===== src/rtl/mips_instr_encoder.sv =====
// Packs MIPS instruction descriptors into 32-bit words, buffers them in a FIFO and
// streams them into instruction memory at consecutive word addresses.
module mips_instr_encoder #(
    parameter int unsigned DEPTH     = 4,
    parameter logic [31:0] BASE_ADDR = 32'h0000_3000
) (
    input  logic        clk,
    input  logic        rstn,
    input  logic        start,
    input  logic        in_valid,
    output logic        in_ready,
    input  logic [4:0]  in_class,
    input  logic [4:0]  in_rs,
    input  logic [4:0]  in_rt,
    input  logic [4:0]  in_rd,
    input  logic [4:0]  in_shamt,
    input  logic [15:0] in_imm,
    input  logic [25:0] in_target,
    output logic        im_we,
    input  logic        im_ready,
    output logic [31:0] im_addr,
    output logic [31:0] im_wdata,
    output logic [15:0] word_cnt,
    output logic        err
);

    localparam int unsigned AW = (DEPTH > 1) ? $clog2(DEPTH) : 1;
    localparam logic [AW:0] FULL_CNT = (AW + 1)'(DEPTH);

    typedef enum logic [1:0] {KindR, KindI, KindJ} kind_e;

    logic [AW:0]   count_q;
    logic [AW-1:0] wr_ptr_q, rd_ptr_q;
    logic [31:0]   mem_q [DEPTH];
    logic [31:0]   addr_q;
    logic [15:0]   word_cnt_q;
    logic          err_q;
    logic          ready_en_q;

    logic          fifo_full, fifo_empty;
    logic          accept, push, pop;

    kind_e         kind;
    logic          enc_legal;
    logic [5:0]    op, funct;
    logic [4:0]    rs, rt, rd, sh;
    logic [31:0]   enc_word;

    always_comb begin
        kind      = KindR;
        enc_legal = 1'b1;
        op        = 6'b000000;
        funct     = 6'b000000;
        rs        = in_rs;
        rt        = in_rt;
        rd        = in_rd;
        sh        = in_shamt;
        case (in_class)
            5'd0:  funct = 6'b100000;
            5'd1:  funct = 6'b100010;
            5'd2:  funct = 6'b100001;
            5'd3:  funct = 6'b100011;
            5'd4:  funct = 6'b100100;
            5'd5:  funct = 6'b100101;
            5'd6:  funct = 6'b000000;
            5'd7:  funct = 6'b000010;
            5'd8:  funct = 6'b000011;
            5'd9:  funct = 6'b101010;
            5'd10: funct = 6'b001000;
            5'd11: begin kind = KindI; op = 6'b100011; end
            5'd12: begin kind = KindI; op = 6'b101011; end
            5'd13: begin kind = KindI; op = 6'b001101; end
            5'd14: begin kind = KindI; op = 6'b000100; end
            5'd15: begin kind = KindI; op = 6'b000101; end
            5'd16: begin kind = KindI; op = 6'b001111; end
            5'd17: begin kind = KindI; op = 6'b001000; end
            5'd18: begin kind = KindI; op = 6'b001010; end
            5'd19: begin kind = KindJ; op = 6'b000010; end
            5'd20: begin kind = KindJ; op = 6'b000011; end
            default: enc_legal = 1'b0;
        endcase

        // Shifts take their operand from rt, so rs is unused; other R-types ignore shamt.
        if (in_class >= 5'd6 && in_class <= 5'd8) begin
            rs = 5'd0;
        end else if (kind == KindR) begin
            sh = 5'd0;
        end
        if (in_class == 5'd10) begin
            rt = 5'd0;
            rd = 5'd0;
        end
        if (in_class == 5'd16) begin
            rs = 5'd0;
        end

        case (kind)
            KindI:   enc_word = {op, rs, rt, in_imm};
            KindJ:   enc_word = {op, in_target};
            default: enc_word = {6'b000000, rs, rt, rd, sh, funct};
        endcase
    end

    assign fifo_full  = (count_q == FULL_CNT);
    assign fifo_empty = (count_q == '0);

    assign in_ready = ready_en_q && !fifo_full && !start;
    assign accept   = in_valid && in_ready;
    assign push     = accept && enc_legal;
    assign pop      = im_we && im_ready && !start;

    assign im_we    = !fifo_empty;
    assign im_wdata = fifo_empty ? 32'h0 : mem_q[rd_ptr_q];
    assign im_addr  = addr_q;
    assign word_cnt = word_cnt_q;
    assign err      = err_q;

    always_ff @(posedge clk or negedge rstn) begin
        if (!rstn) begin
            ready_en_q <= 1'b0;
            count_q    <= '0;
            wr_ptr_q   <= '0;
            rd_ptr_q   <= '0;
            addr_q     <= BASE_ADDR;
            word_cnt_q <= 16'd0;
            err_q      <= 1'b0;
        end else begin
            ready_en_q <= 1'b1;
            if (start) begin
                count_q    <= '0;
                wr_ptr_q   <= '0;
                rd_ptr_q   <= '0;
                addr_q     <= BASE_ADDR;
                word_cnt_q <= 16'd0;
                err_q      <= 1'b0;
            end else begin
                if (push) begin
                    wr_ptr_q <= wr_ptr_q + 1'b1;
                end
                if (pop) begin
                    rd_ptr_q   <= rd_ptr_q + 1'b1;
                    addr_q     <= addr_q + 32'd4;
                    word_cnt_q <= word_cnt_q + 16'd1;
                end
                case ({push, pop})
                    2'b10:   count_q <= count_q + 1'b1;
                    2'b01:   count_q <= count_q - 1'b1;
                    default: count_q <= count_q;
                endcase
                if (accept && !enc_legal) begin
                    err_q <= 1'b1;
                end
            end
        end
    end

    // Storage needs no reset: the head is masked while the FIFO is empty.
    always_ff @(posedge clk) begin
        if (push) begin
            mem_q[wr_ptr_q] <= enc_word;
        end
    end

endmodule


===== config.mk =====
export PLATFORM = asap7
export DESIGN_NAME = mips_instr_encoder
export DESIGN_NICKNAME = d
export VERILOG_FILES = /design/src/rtl/mips_instr_encoder.sv
export SDC_FILE = /design/constraint.sdc
export NUM_CORES = 1
export LEC_CHECK = 0
export BUFFER_PORTS_ARGS = -buffer_cell BUFx2_ASAP7_75t_R
export CORE_ASPECT_RATIO = 1.1
export CORE_UTILIZATION = 54
export CORNER = TC
export CTS_BUF_LIST = BUFx8_ASAP7_75t_R
export CTS_CLUSTER_SIZE = 20
export DETAILED_ROUTE_END_ITERATION = 6
export GPL_TIMING_DRIVEN = 1
export HOLD_SLACK_MARGIN = 15.0
export PLACE_DENSITY = 0.84
export SLEW_MARGIN = 20
export SYNTH_ARGS = -nofsm -noshare
export SYNTH_HDL_FRONTEND = slang
export SYNTH_SLANG_ARGS = --single-unit

===== constraint.sdc =====
# times in ps, capacitances in fF
create_clock -name clk -period 295 [get_ports clk]
set_input_delay 44.25 -clock clk [delete_from_list [all_inputs] [get_ports clk]]
set_output_delay 44.25 -clock clk [all_outputs]
set_load 2 [all_outputs]

==> results of run 1 <==
-- per-layer routing --
metal | up-vias | part of all wire | track usage
M5 | 0 | 0.031 | 0.0299
M4 | 105 | 0.10 | 0.0273
M1 | 4117 | - | -
M7 | - | 0 | 0
M6 | 0 | 0 | 0
M3 | 680 | 0.53 | 0.225
M2 | 5650 | 0.34 | 0.223
-- final cells by class --
type                            count  area, µm²
Multi-Input combinational cell    704       72.6
Tie cell                           59       2.58
Clock buffer                       17       2.97
Sequential cell                   179       57.0
Tap cell                          124       3.62
Fill cell                        1262       85.4
Inverter                          126       5.53
Clock inverter                     15       3.48
Timing Repair Buffer              259       23.5
-- worst min-delay path, cell delays in order --
cell and delay (ps):
BUFx2_ASAP7_75t_R 13, BUFx2_ASAP7_75t_R 15, BUFx2_ASAP7_75t_R 15, BUFx2_ASAP7_75t_R 31
-- cells by family (layout without fill, tap and decap cells) --
| group | after synthesis | count (layout) |
|---|---|---|
| buf+inv | 206 | 417 |
| xor+xnor | 27 | 27 |
| other cells | 2 | 59 |
| flops | 179 | 179 |
| simple gates | 381 | 382 |
| compound gates | 295 | 295 |
-- sequential cells by signal, indices dropped and copies added (netlist names) --
register / flops
rd_ptr_q: 2
im_addr: 30
wr_ptr_q: 2
word_cnt: 16
mem_q: 124
count_q: 3
err: 1
ready_en_q: 1
-- synthesized netlist by cell type (22+ instances only) --
master                   instances  share of area
INVx1_ASAP7_75t_R              125          0.039
AND2x2_ASAP7_75t_R              32          0.020
DFFHQNx1_ASAP7_75t_R           124           0.26
NAND2x1_ASAP7_75t_R            203           0.13
OA21x2_ASAP7_75t_R             155           0.11
OA211x2_ASAP7_75t_R             72          0.060
OR4x1_ASAP7_75t_R               22          0.016
AND3x1_ASAP7_75t_R              44          0.027
OR3x1_ASAP7_75t_R               30          0.019
BUFx2_ASAP7_75t_R               63          0.033
DFFASRHQNx1_ASAP7_75t_R         55           0.15
-- through the flow --
stage                     utilization  total power, mW  TNS (ps)
final                           0.667             1.80     -1213
after detailed placement        0.623             1.24     -6.20
after global placement          0.623             1.24   -0.0950
after CTS                       0.653             1.78     -1191
after global routing            0.667             1.85     -1764
after floorplan                     -             1.16     -23.2
-- report_power, final --
| part | switching [mW] | internal (mW) |
|---|---|---|
| sequential | 0.0633 | 0.745 |
| combinational | 0.179 | 0.253 |
| clock | 0.319 | 0.238 |
-- worst max path at each step --
| stage | endpoint | cells after the start |
|---|---|---|
| final | im_wdata[13] | 6 |
| after floorplan | im_addr[25]$_DFFE_PN0P_ | 6 |
| after CTS | im_wdata[1] | 6 |
| after detailed placement | im_addr[25]$_DFFE_PN0P_ | 6 |
| after global routing | im_wdata[13] | 6 |
| after global placement | im_addr[25]$_DFFE_PN0P_ | 6 |
-- repair_timing --
action / in CTS / in global routing
hold buffers: 5 / 0
hold endpoints to repair: 27 / 0
pin swaps: 6 / 8
endpoints found under the setup margin: 41 / 112
gates cloned: 0 / 6
setup buffers: 8 / 10
resized for setup: 5 / 56
==> metrics.cfg, run 1 <==
[worst_setup_path]
worst_setup_path_start_kind=flop
cp_slowest_stage_delay_ps=64
crit_start=rd_ptr_q[0]$_DFFE_PN0P_
rrSetupSlack_ps=-9
path_cells=BUFx6f > BUFx6f > NAND2x1 > OA211x2 > OA21x2 > BUFx2
critical-path-top-cell-by-count=BUFx6f_ASAP7_75t_R
worstReg2RegStart=count_q[2]$_DFFE_PN0P_
cp_top_family=buffers and inverters
criticalPathCategory=flop to primary output
critPathRequiredTime_ps=251
rr_endpoint=im_addr[25]$_DFFE_PN0P_
largest_fanout_on_the_critical_path=14
cpMaxStageDelayCell=DFFASRHQNx1_ASAP7_75t_R
end_kind=primary output
cp_num_buf_inv=3
critPathArrivalTime_ps=290
number_of_cells_on_the_worst_reg_to_reg_path=7

[routing]
viasPerCell=7.12
drc=0
wl_m2_um=996
drtPass1Iterations=4
drt_wl_total_um=2960
drt-initial-drc-count=252
route.m4.wl_um=306
detailroute.wirelength.m3_um=1560
route.detailed.wl_per_inst_um=1.99
antenna_violating_nets_post_route=0
dr_total_vias=10552

[synth]
synth_adder_area_share=0
post_synthesis_mean_instance_area_um2=0.129
synth.yosys.seq_area_share=0.405
synthXorXnorAreaFrac=0.0317
synth_cell_types=38
synth_comb_area_leader=simple AND/OR/NAND/NOR gates
seq_cells_post_synth=179
synth_ff_type=DFFHQNx1_ASAP7_75t_R
async_flop_share=0.307
synth-compound-area-share=0.234
basic_gate_share_of_the_synthesized_area_counting_and_or_nand_and_nor_cells=0.246
mappedNetlistArea_um2=141
yosysWarnings=1
post_synth_inst_count=1090

[flow_run]
max_cap_viol_count=0

[layout]
post_layout_nonfiller_instances=1483
inserted_diodes=0
layout-drive-gt1-share=0.452
area_delta_synth_final_pct=21.8
mostFrequentLayoutCell=NAND2x1_ASAP7_75t_R
final_cell_mix=NAND2x1_ASAP7_75t_R (196), OA21x2_ASAP7_75t_R (155), BUFx2_ASAP7_75t_R (145), INVx1_ASAP7_75t_R (125), DFFHQNx1_ASAP7_75t_R (124)
finish.instance_area_um2=171
layout.nets=1418

[power_and_ir_drop]
power_density_nw_per_um2=10500
reported_leakage_power_nw=166
vdd_ir_drop_max_uv=4540

[sta]
max_frequency_mhz=2990
fin_ws_ps=-39.3
final_min_period_over_clock_period=1.13
setup_viol=60
timing.final.hold_violations=0
holdWs_ps=24.1
slew_violations=0
slew_headroom=0.711
grt_setup_unrepaired=yes
finalCriticalPeriod_ps=334
timing.clock.skew_ps=5.87
worst_tran_pin_value_ps=92.5

[floorplan]
die_h_um=18.9
floorplan.io_pins=155
core_area_um2=257
chipWidth_um=17.4
die_area_um2=329
rows=62
initial_core_util=0.548

[global_route]
grt_first_pass_wirelength_um=4560
grt_pass1_vias=9789
grt_max_degree=38
groute.usage.overall=0.104
grt_remaining_overflow=0

[cts]
cts.reportedPaths.clkPinSlew_ps=21
worst_skew_pair.late_latency_ps=66
tritoncts=done
cts-root-to-sink-buffers=2
ctsHtreeMaxLevel=4
clock_root_buffer_master=BUFx8_ASAP7_75t_R
cts_inserted_buffers=17
cts_num_sinks=179

[run_status]
status=complete, but fails checks
violated_checks=setup timing

[placement]
place_worst_setup_slack_ps=-3.22
place_inst=1423
buffer_ports.inserted=151
place_hpwl_um=2060
place_area_um2=160
gpl.final_weighted_congestion=0.547

[hold_path]
min-delay-path-class=primary input to async pin

No activity file was read; power rests on OpenSTA's default activity.
==> inputs of run 2 (changes only) <==
==> constraint.sdc (replaced) <==
# times in ps, capacitances in fF
create_clock -name clk -period 270 [get_ports clk]
set_input_delay 40.5 -clock clk [delete_from_list [all_inputs] [get_ports clk]]
set_output_delay 40.5 -clock clk [all_outputs]
set_load 2 [all_outputs]
==> run 2 against run 1 <==
The run still ends with setup timing unresolved. Design area is 11% higher. Combinational power is 27% higher. Core utilization is 7.6 points higher. Worst hold slack worse by 0.98 ps. Register-to-register slack worse by 53 ps. Critical path type unchanged. Critical endpoint is now im_wdata[19]. Largest power group unchanged.
==> metrics.cfg, run 2 (same netlist as run 1, synthesis figures left out) <==
[global_route]
grt_pass1_vias=10698  ; +9.3%
grt_remaining_overflow=0  ; unchanged
groute.usage.overall=0.128  ; +0.0235
grt_max_degree=32  ; -16%
grt_use_m4=0.0309  ; +0.00357
grt_first_pass_wirelength_um=5430  ; +19%
globalRoute.busiestLayer=M3
groute.layer.m3.usage=0.283  ; +0.0580
gr-usage-m2=0.265  ; +0.0426

[sta]
grt_setup_unrepaired=yes
setup_viol=195  ; +230%
finalCriticalPeriod_ps=337
final_min_period_over_clock_period=1.25
max_frequency_mhz=2960
slew_headroom=0.764  ; +0.0526
timing.final.hold_violations=0  ; unchanged
worst_tran_pin_value_ps=75.6  ; -16.8 ps
timing.clock.skew_ps=6.08  ; +0.216 ps
fin_ws_ps=-67.4  ; -28.1 ps
slew_violations=0  ; unchanged

[floorplan]
die_h_um=18.9  ; unchanged
initial_core_util=0.548  ; unchanged
chipWidth_um=17.4  ; unchanged
rows=62  ; unchanged
floorplan.io_pins=155  ; unchanged
die_area_um2=329  ; unchanged
core_area_um2=257  ; unchanged

[routing]
drtPass1Iterations=4  ; unchanged
antenna_violating_nets_post_route=0  ; unchanged
dr_total_vias=11637  ; +10%
drc=0  ; unchanged
viasPerCell=7.47  ; +5.0%
route.detailed.wl_per_inst_um=2.42  ; +22%
drt_wl_total_um=3780  ; +28%
drt-initial-drc-count=272  ; +7.9%

[flow_run]
max_cap_viol_count=0  ; unchanged

[cts]
cts.reportedPaths.clkPinSlew_ps=21  ; about the same
clock_root_buffer_master=BUFx8_ASAP7_75t_R
cts_inserted_buffers=17  ; unchanged
ctsHtreeMaxLevel=4  ; unchanged
worst_skew_pair.late_latency_ps=67  ; about the same
cts-root-to-sink-buffers=2  ; unchanged
tritoncts=done
cts_num_sinks=179  ; unchanged

[power_and_ir_drop]
clock_power_share=0.298  ; -0.012
p_sw_mw=0.681  ; +21%
swShare=0.327  ; +0.0149
power_density_nw_per_um2=10900  ; +3.9%
reported_leakage_power_nw=210  ; +27%
power.sequential.fraction=0.439  ; -0.011
combPwrFrac=0.263  ; +0.022
vdd_ir_drop_max_uv=4830  ; +6.3%
cell_internal_pwr_mw=1.40  ; +13%

[placement]
buffer_ports.inserted=151  ; unchanged
place_worst_setup_slack_ps=-24.4  ; -21.2 ps
place_hpwl_um=2080  ; +0.99%
gpl.final_weighted_congestion=0.553  ; +1.2%

[worst_setup_path]
criticalPathCategory=flop to primary output
worst_setup_path_start_kind=flop
critPathArrivalTime_ps=297  ; +7 ps
rrSetupSlack_ps=-62  ; -53 ps
largest_fanout_on_the_critical_path=14  ; unchanged
end_kind=primary output
critPathRequiredTime_ps=230  ; -21 ps

[hold_path]
min-delay-path-class=primary input to flop

[layout]
area_delta_synth_final_pct=35.7
mostFrequentLayoutCell=OA21x2_ASAP7_75t_R
inserted_diodes=0  ; unchanged
utilization_after_layout=0.743  ; +0.0762
layout.nets=1492  ; +5.2%
regMostFlops=mem_q
final_cell_mix=OA21x2_ASAP7_75t_R (155), BUFx2_ASAP7_75t_R (127), INVx1_ASAP7_75t_R (124), DFFHQNx1_ASAP7_75t_R (124), NAND2x2_ASAP7_75t_R (112)
layout-drive-gt1-share=0.555  ; +0.103
largest_register_ffs=124  ; unchanged

[run_status]
status=complete, but fails checks
violated_checks=setup timing

## run 2: metal layers
metal | vias up | wire length [µm]
M7 | - | 0
M6 | 0 | 0
M5 | 0 | 136
M4 | 137 | 451
M3 | 969 | 2060
M2 | 6274 | 1130
M1 | 4257 | -
## run 2: cell type report
cell class / count / area, µm²
clock inverters: 15 / 3.63
multi-input cells: 704 / 78.8
flip-flops and latches: 179 / 57.0
repair buffers: 333 / 36.6
clock buffers: 17 / 2.97
inverters: 126 / 5.61
fillers: 935 / 65.9
tie cells: 59 / 2.58
well taps: 124 / 3.62
## run 2: final timing paths
check | end | from | cells after the start
setup / recovery | im_wdata[19] | rd_ptr_q[0]$_DFFE_PN0P_ | 5
hold / removal | im_addr[10]$_DFFE_PN0P_ | start | 4
setup reg to reg | mem_q[2][1]$_DFFE_PP_ | count_q[1]$_DFFE_PN0P_ | 9
hold reg to reg | mem_q[2][28]$_DFFE_PP_ | mem_q[2][28]$_DFFE_PP_ | 1
max in group asynchronous | im_addr[13]$_DFFE_PN1P_ | rstn | 4
min in group asynchronous | im_addr[17]$_DFFE_PN0P_ | rstn | 4
## run 2: power groups by stage
stage                     combinational [mW]  sequential (mW)  clock [mW]
after detailed placement               0.456            0.907           0
after CTS                              0.516            0.899       0.610
final                                  0.548            0.914       0.619
after global routing                   0.566            0.917       0.639
after floorplan                        0.369            0.902           0
after global placement                 0.451            0.906           0
## run 2: what timing repair did
action | 4_1_cts | 5_1_grt
pin swaps | 27 | 24
setup endpoints to repair | 172 | 199
cloned | 32 | 2
resized for setup | 223 | 74
setup buffers | 31 | 10
hold buffers | 4 | 0
hold endpoints to repair | 18 | 0
## run 2: through the flow
stage / cell area, µm² / hold slack (ps) / power (mW) / TNS, ps / cells
floorplan: 145 / 13.8 / 1.27 / -1110 / 1147
global placement: 163 / 52.9 / 1.36 / -860 / 1453
detailed placement: 163 / 54.0 / 1.36 / -1281 / 1453
CTS: 186 / 20.5 / 2.03 / -6749 / 1551
global route: 191 / 21.8 / 2.12 / -8781 / 1557
finish: 191 / 23.1 / 2.08 / -8027 / 1557
## run 2: worst max-delay path: stages, from the launching register on
cell,delay (ps)
DFFASRHQNx1_ASAP7_75t_R,66
BUFx6f_ASAP7_75t_R,32
BUFx4_ASAP7_75t_R,42
OA211x2_ASAP7_75t_R,38
OA21x2_ASAP7_75t_R,27
BUFx6f_ASAP7_75t_R,18
==> inputs of run 3 (changes only) <==
--- a/config.mk
+++ b/config.mk
@@ -6,15 +6,17 @@
 export NUM_CORES = 1
 export LEC_CHECK = 0
 export BUFFER_PORTS_ARGS = -buffer_cell BUFx2_ASAP7_75t_R
+export CELL_PAD_IN_SITES_DETAIL_PLACEMENT = 1
+export CELL_PAD_IN_SITES_GLOBAL_PLACEMENT = 2
 export CORE_ASPECT_RATIO = 1.1
-export CORE_UTILIZATION = 54
+export CORE_UTILIZATION = 35
 export CORNER = TC
 export CTS_BUF_LIST = BUFx8_ASAP7_75t_R
 export CTS_CLUSTER_SIZE = 20
 export DETAILED_ROUTE_END_ITERATION = 6
 export GPL_TIMING_DRIVEN = 1
 export HOLD_SLACK_MARGIN = 15.0
-export PLACE_DENSITY = 0.84
+export PLACE_DENSITY = 0.77
 export SLEW_MARGIN = 20
 export SYNTH_ARGS = -nofsm -noshare
 export SYNTH_HDL_FRONTEND = slang
==> run 3 against run 2 <==
The flow still finishes with violations (setup timing). Critical path type unchanged. Maximum frequency rose by 0.59%. Global-route usage fell by 3.5 points. Highest routed layer unchanged. Combinational power fell by 2%. Largest cell class unchanged. Core utilization fell by 27 points. Clock skew fell by 0.88 ps. Final cell count rose by 1.3%. First-iteration DRC count fell by 32%. Largest power group unchanged. Wire length fell by 1.9%. Via count fell by 5.8%.
==> metrics.cfg, run 3 (same netlist as run 1, synthesis figures left out) <==
[worst_setup_path]
cpMaxStageDelayCell=DFFASRHQNx1_ASAP7_75t_R
rrSetupSlack_ps=-53  ; +9 ps
largest_fanout_on_the_critical_path=31  ; +17
criticalPathCategory=flop to primary output
worst_setup_path_start_kind=flop
path_cells=BUFx6f > BUFx12f > NAND2x1 > OA211x2 > OA21x2 > BUFx3
number_of_cells_on_the_worst_reg_to_reg_path=9  ; unchanged
cp_slowest_stage_delay_ps=65  ; about the same
end_kind=primary output
critPathRequiredTime_ps=230  ; about the same
critPathArrivalTime_ps=295  ; -2 ps

[routing]
route.detailed.wl_per_inst_um=2.35  ; -3.2%
antenna_violating_nets_post_route=0  ; unchanged
drc=0  ; unchanged
drt_wl_total_um=3710  ; -1.9%
dr_total_vias=10967  ; -5.8%
viasPerCell=6.95  ; -7.0%
drtPass1Iterations=4  ; unchanged
drt-initial-drc-count=185  ; -32%

[placement]
place_hpwl_um=2400  ; +16%
place_area_um2=165  ; +0.87%
buffer_ports.inserted=151  ; unchanged
gpl.final_weighted_congestion=0.537  ; -3.0%
place_worst_setup_slack_ps=-32.6  ; -8.20 ps

[power_and_ir_drop]
vdd_ir_drop_max_uv=4130  ; -14%
swShare=0.301  ; -0.0257
reported_leakage_power_nw=202  ; -4.2%
finalPower_mw=2.01  ; -3.6%
p_sw_mw=0.605  ; -11%
combPwrFrac=0.267  ; +0.004
power_density_nw_per_um2=10700  ; -1.8%
power.sequential.fraction=0.453  ; +0.014
clock_power_share=0.281  ; -0.017
cell_internal_pwr_mw=1.40  ; about the same

[global_route]
grt_first_pass_wirelength_um=5730  ; +5.5%
grt_max_degree=32  ; unchanged
groute.usage.overall=0.0927  ; -0.0350
grt_remaining_overflow=0  ; unchanged
grt_pass1_vias=10678  ; -0.19%

[cts]
ctsHtreeMaxLevel=4  ; unchanged
clock_root_buffer_master=BUFx8_ASAP7_75t_R
cts-root-to-sink-buffers=2  ; unchanged
cts_inserted_buffers=17  ; unchanged
cts.reportedPaths.clkPinSlew_ps=19  ; -2 ps
cts_num_sinks=179  ; unchanged
tritoncts=done
worst_skew_pair.late_latency_ps=67  ; about the same

[sta]
grt_setup_unrepaired=yes
setup_viol=194  ; -0.51%
fin_ws_ps=-65.4  ; +1.98 ps
timing.clock.skew_ps=5.21  ; -0.875 ps
slew_violations=0  ; unchanged
worst_tran_pin_value_ps=112  ; +36.2 ps
finalCriticalPeriod_ps=335  ; -1.98 ps
max_frequency_mhz=2980  ; +0.59%
slew_headroom=0.650  ; -0.113
timing.final.hold_violations=0  ; unchanged
final_min_period_over_clock_period=1.24  ; -0.00732

[floorplan]
floorplan.io_pins=155  ; unchanged
chipWidth_um=21.1  ; +21%
core_area_um2=396  ; +54%
rows=77  ; +24%
initial_core_util=0.355  ; -0.193
die_area_um2=486  ; +48%
die_h_um=23.0  ; +22%

[layout]
layout.nets=1483  ; -0.60%
layout.filler_cells=2556  ; +170%
area_delta_synth_final_pct=33.2
layout-drive-gt1-share=0.553  ; -0.00141
regMostFlops=mem_q
largest_register_ffs=124  ; unchanged
multi_input_combinational_cell_area_um2=79.0  ; +0.28%
inserted_diodes=0  ; unchanged
finish.instance_area_um2=187  ; -1.8%
final_cell_mix=OA21x2_ASAP7_75t_R (155), BUFx2_ASAP7_75t_R (127), INVx1_ASAP7_75t_R (125), DFFHQNx1_ASAP7_75t_R (124), NAND2x2_ASAP7_75t_R (113)
register_area_um2=57.0  ; unchanged
mostFrequentLayoutCell=OA21x2_ASAP7_75t_R

[hold_path]
min-delay-path-class=primary input to async pin

[run_status]
violated_checks=setup timing
status=complete, but fails checks

[flow_run]
max_cap_viol_count=0  ; unchanged

==> run 3: cell count changes in the layout (fill, tap and decap cells not counted), sizes merged <==
| cell | before | now |
|---|---|---|
| INV | 132 | 139 |
| CKINVDC | 9 | 0 |
| BUF | 350 | 343 |
==> run 3: path summary, 6_finish.rpt <==
path | start | endpoint
min in group clk | in_target[24] | mem_q[0][24]$_DFFE_PP_
max reg2reg | count_q[0]$_DFFE_PN0P_ | mem_q[3][13]$_DFFE_PP_
max | rd_ptr_q[0]$_DFFE_PN0P_ | im_wdata[4]
max in group asynchronous | rstn | im_addr[27]$_DFFE_PN0P_
min | rstn | im_addr[13]$_DFFE_PN1P_
min reg2reg | mem_q[3][28]$_DFFE_PP_ | mem_q[3][28]$_DFFE_PP_
==> run 3: power by group through the flow <==
stage / combinational [mW] / sequential, mW / clock (mW)
after detailed placement: 0.465 / 0.906 / 0
after global placement: 0.461 / 0.906 / 0
after CTS: 0.519 / 0.895 / 0.569
after floorplan: 0.369 / 0.902 / 0
final: 0.535 / 0.908 / 0.563
after global routing: 0.562 / 0.913 / 0.592
==> run 3: layout make-up <==
| cell class | count | share of cell area |
|---|---|---|
| Clock buffer | 19 | 0.0177 |
| Clock inverter | 13 | 0.00568 |
| Inverter | 126 | 0.0299 |
| Multi-Input combinational cell | 704 | 0.422 |
| Sequential cell | 179 | 0.304 |
| Tap cell | 154 | 0.0240 |
| Tie cell | 59 | 0.0138 |
| Timing Repair Buffer | 324 | 0.183 |
==> run 3: per-layer routing <==
| layer | track usage | wire [µm] | part of all wire |
|---|---|---|---|
| M2 | 0.196 | 1430 | 0.38 |
| M3 | 0.207 | 1960 | 0.53 |
| M4 | 0.0225 | 221 | 0.060 |
| M5 | 0.0223 | 96 | 0.026 |
| M6 | 0 | 0 | 0 |
| M7 | 0 | 0 | 0 |
==> run 3: timing repair <==
item,CTS,global route
setup buffers,34,16
pin swaps,33,30
hold buffers,5,0
endpoints found under the setup margin,179,199
endpoints found under the hold margin,27,0
cloned,22,1
gates resized for setup,189,93
==> run 3: worst max-delay path: cells and delay by family, from the launching register on <==
family / cells / cell delay, ps
buf+inv: 3 / 77
flops: 1 / 65
compound gates: 2 / 61
simple gates: 1 / 11
==> run 3: through the flow <==
stage / TNS [ps] / util / instances / hold slack (ps)
after global routing: -9190 / 0.473 / 1578 / 16.2
after detailed placement: -1335 / 0.416 / 1484 / 53.4
after floorplan: -1110 / - / 1147 / 13.8
after CTS: -6811 / 0.464 / 1577 / 15.9
final: -7895 / 0.473 / 1578 / 20.4
after global placement: -1066 / 0.416 / 1484 / 53.0
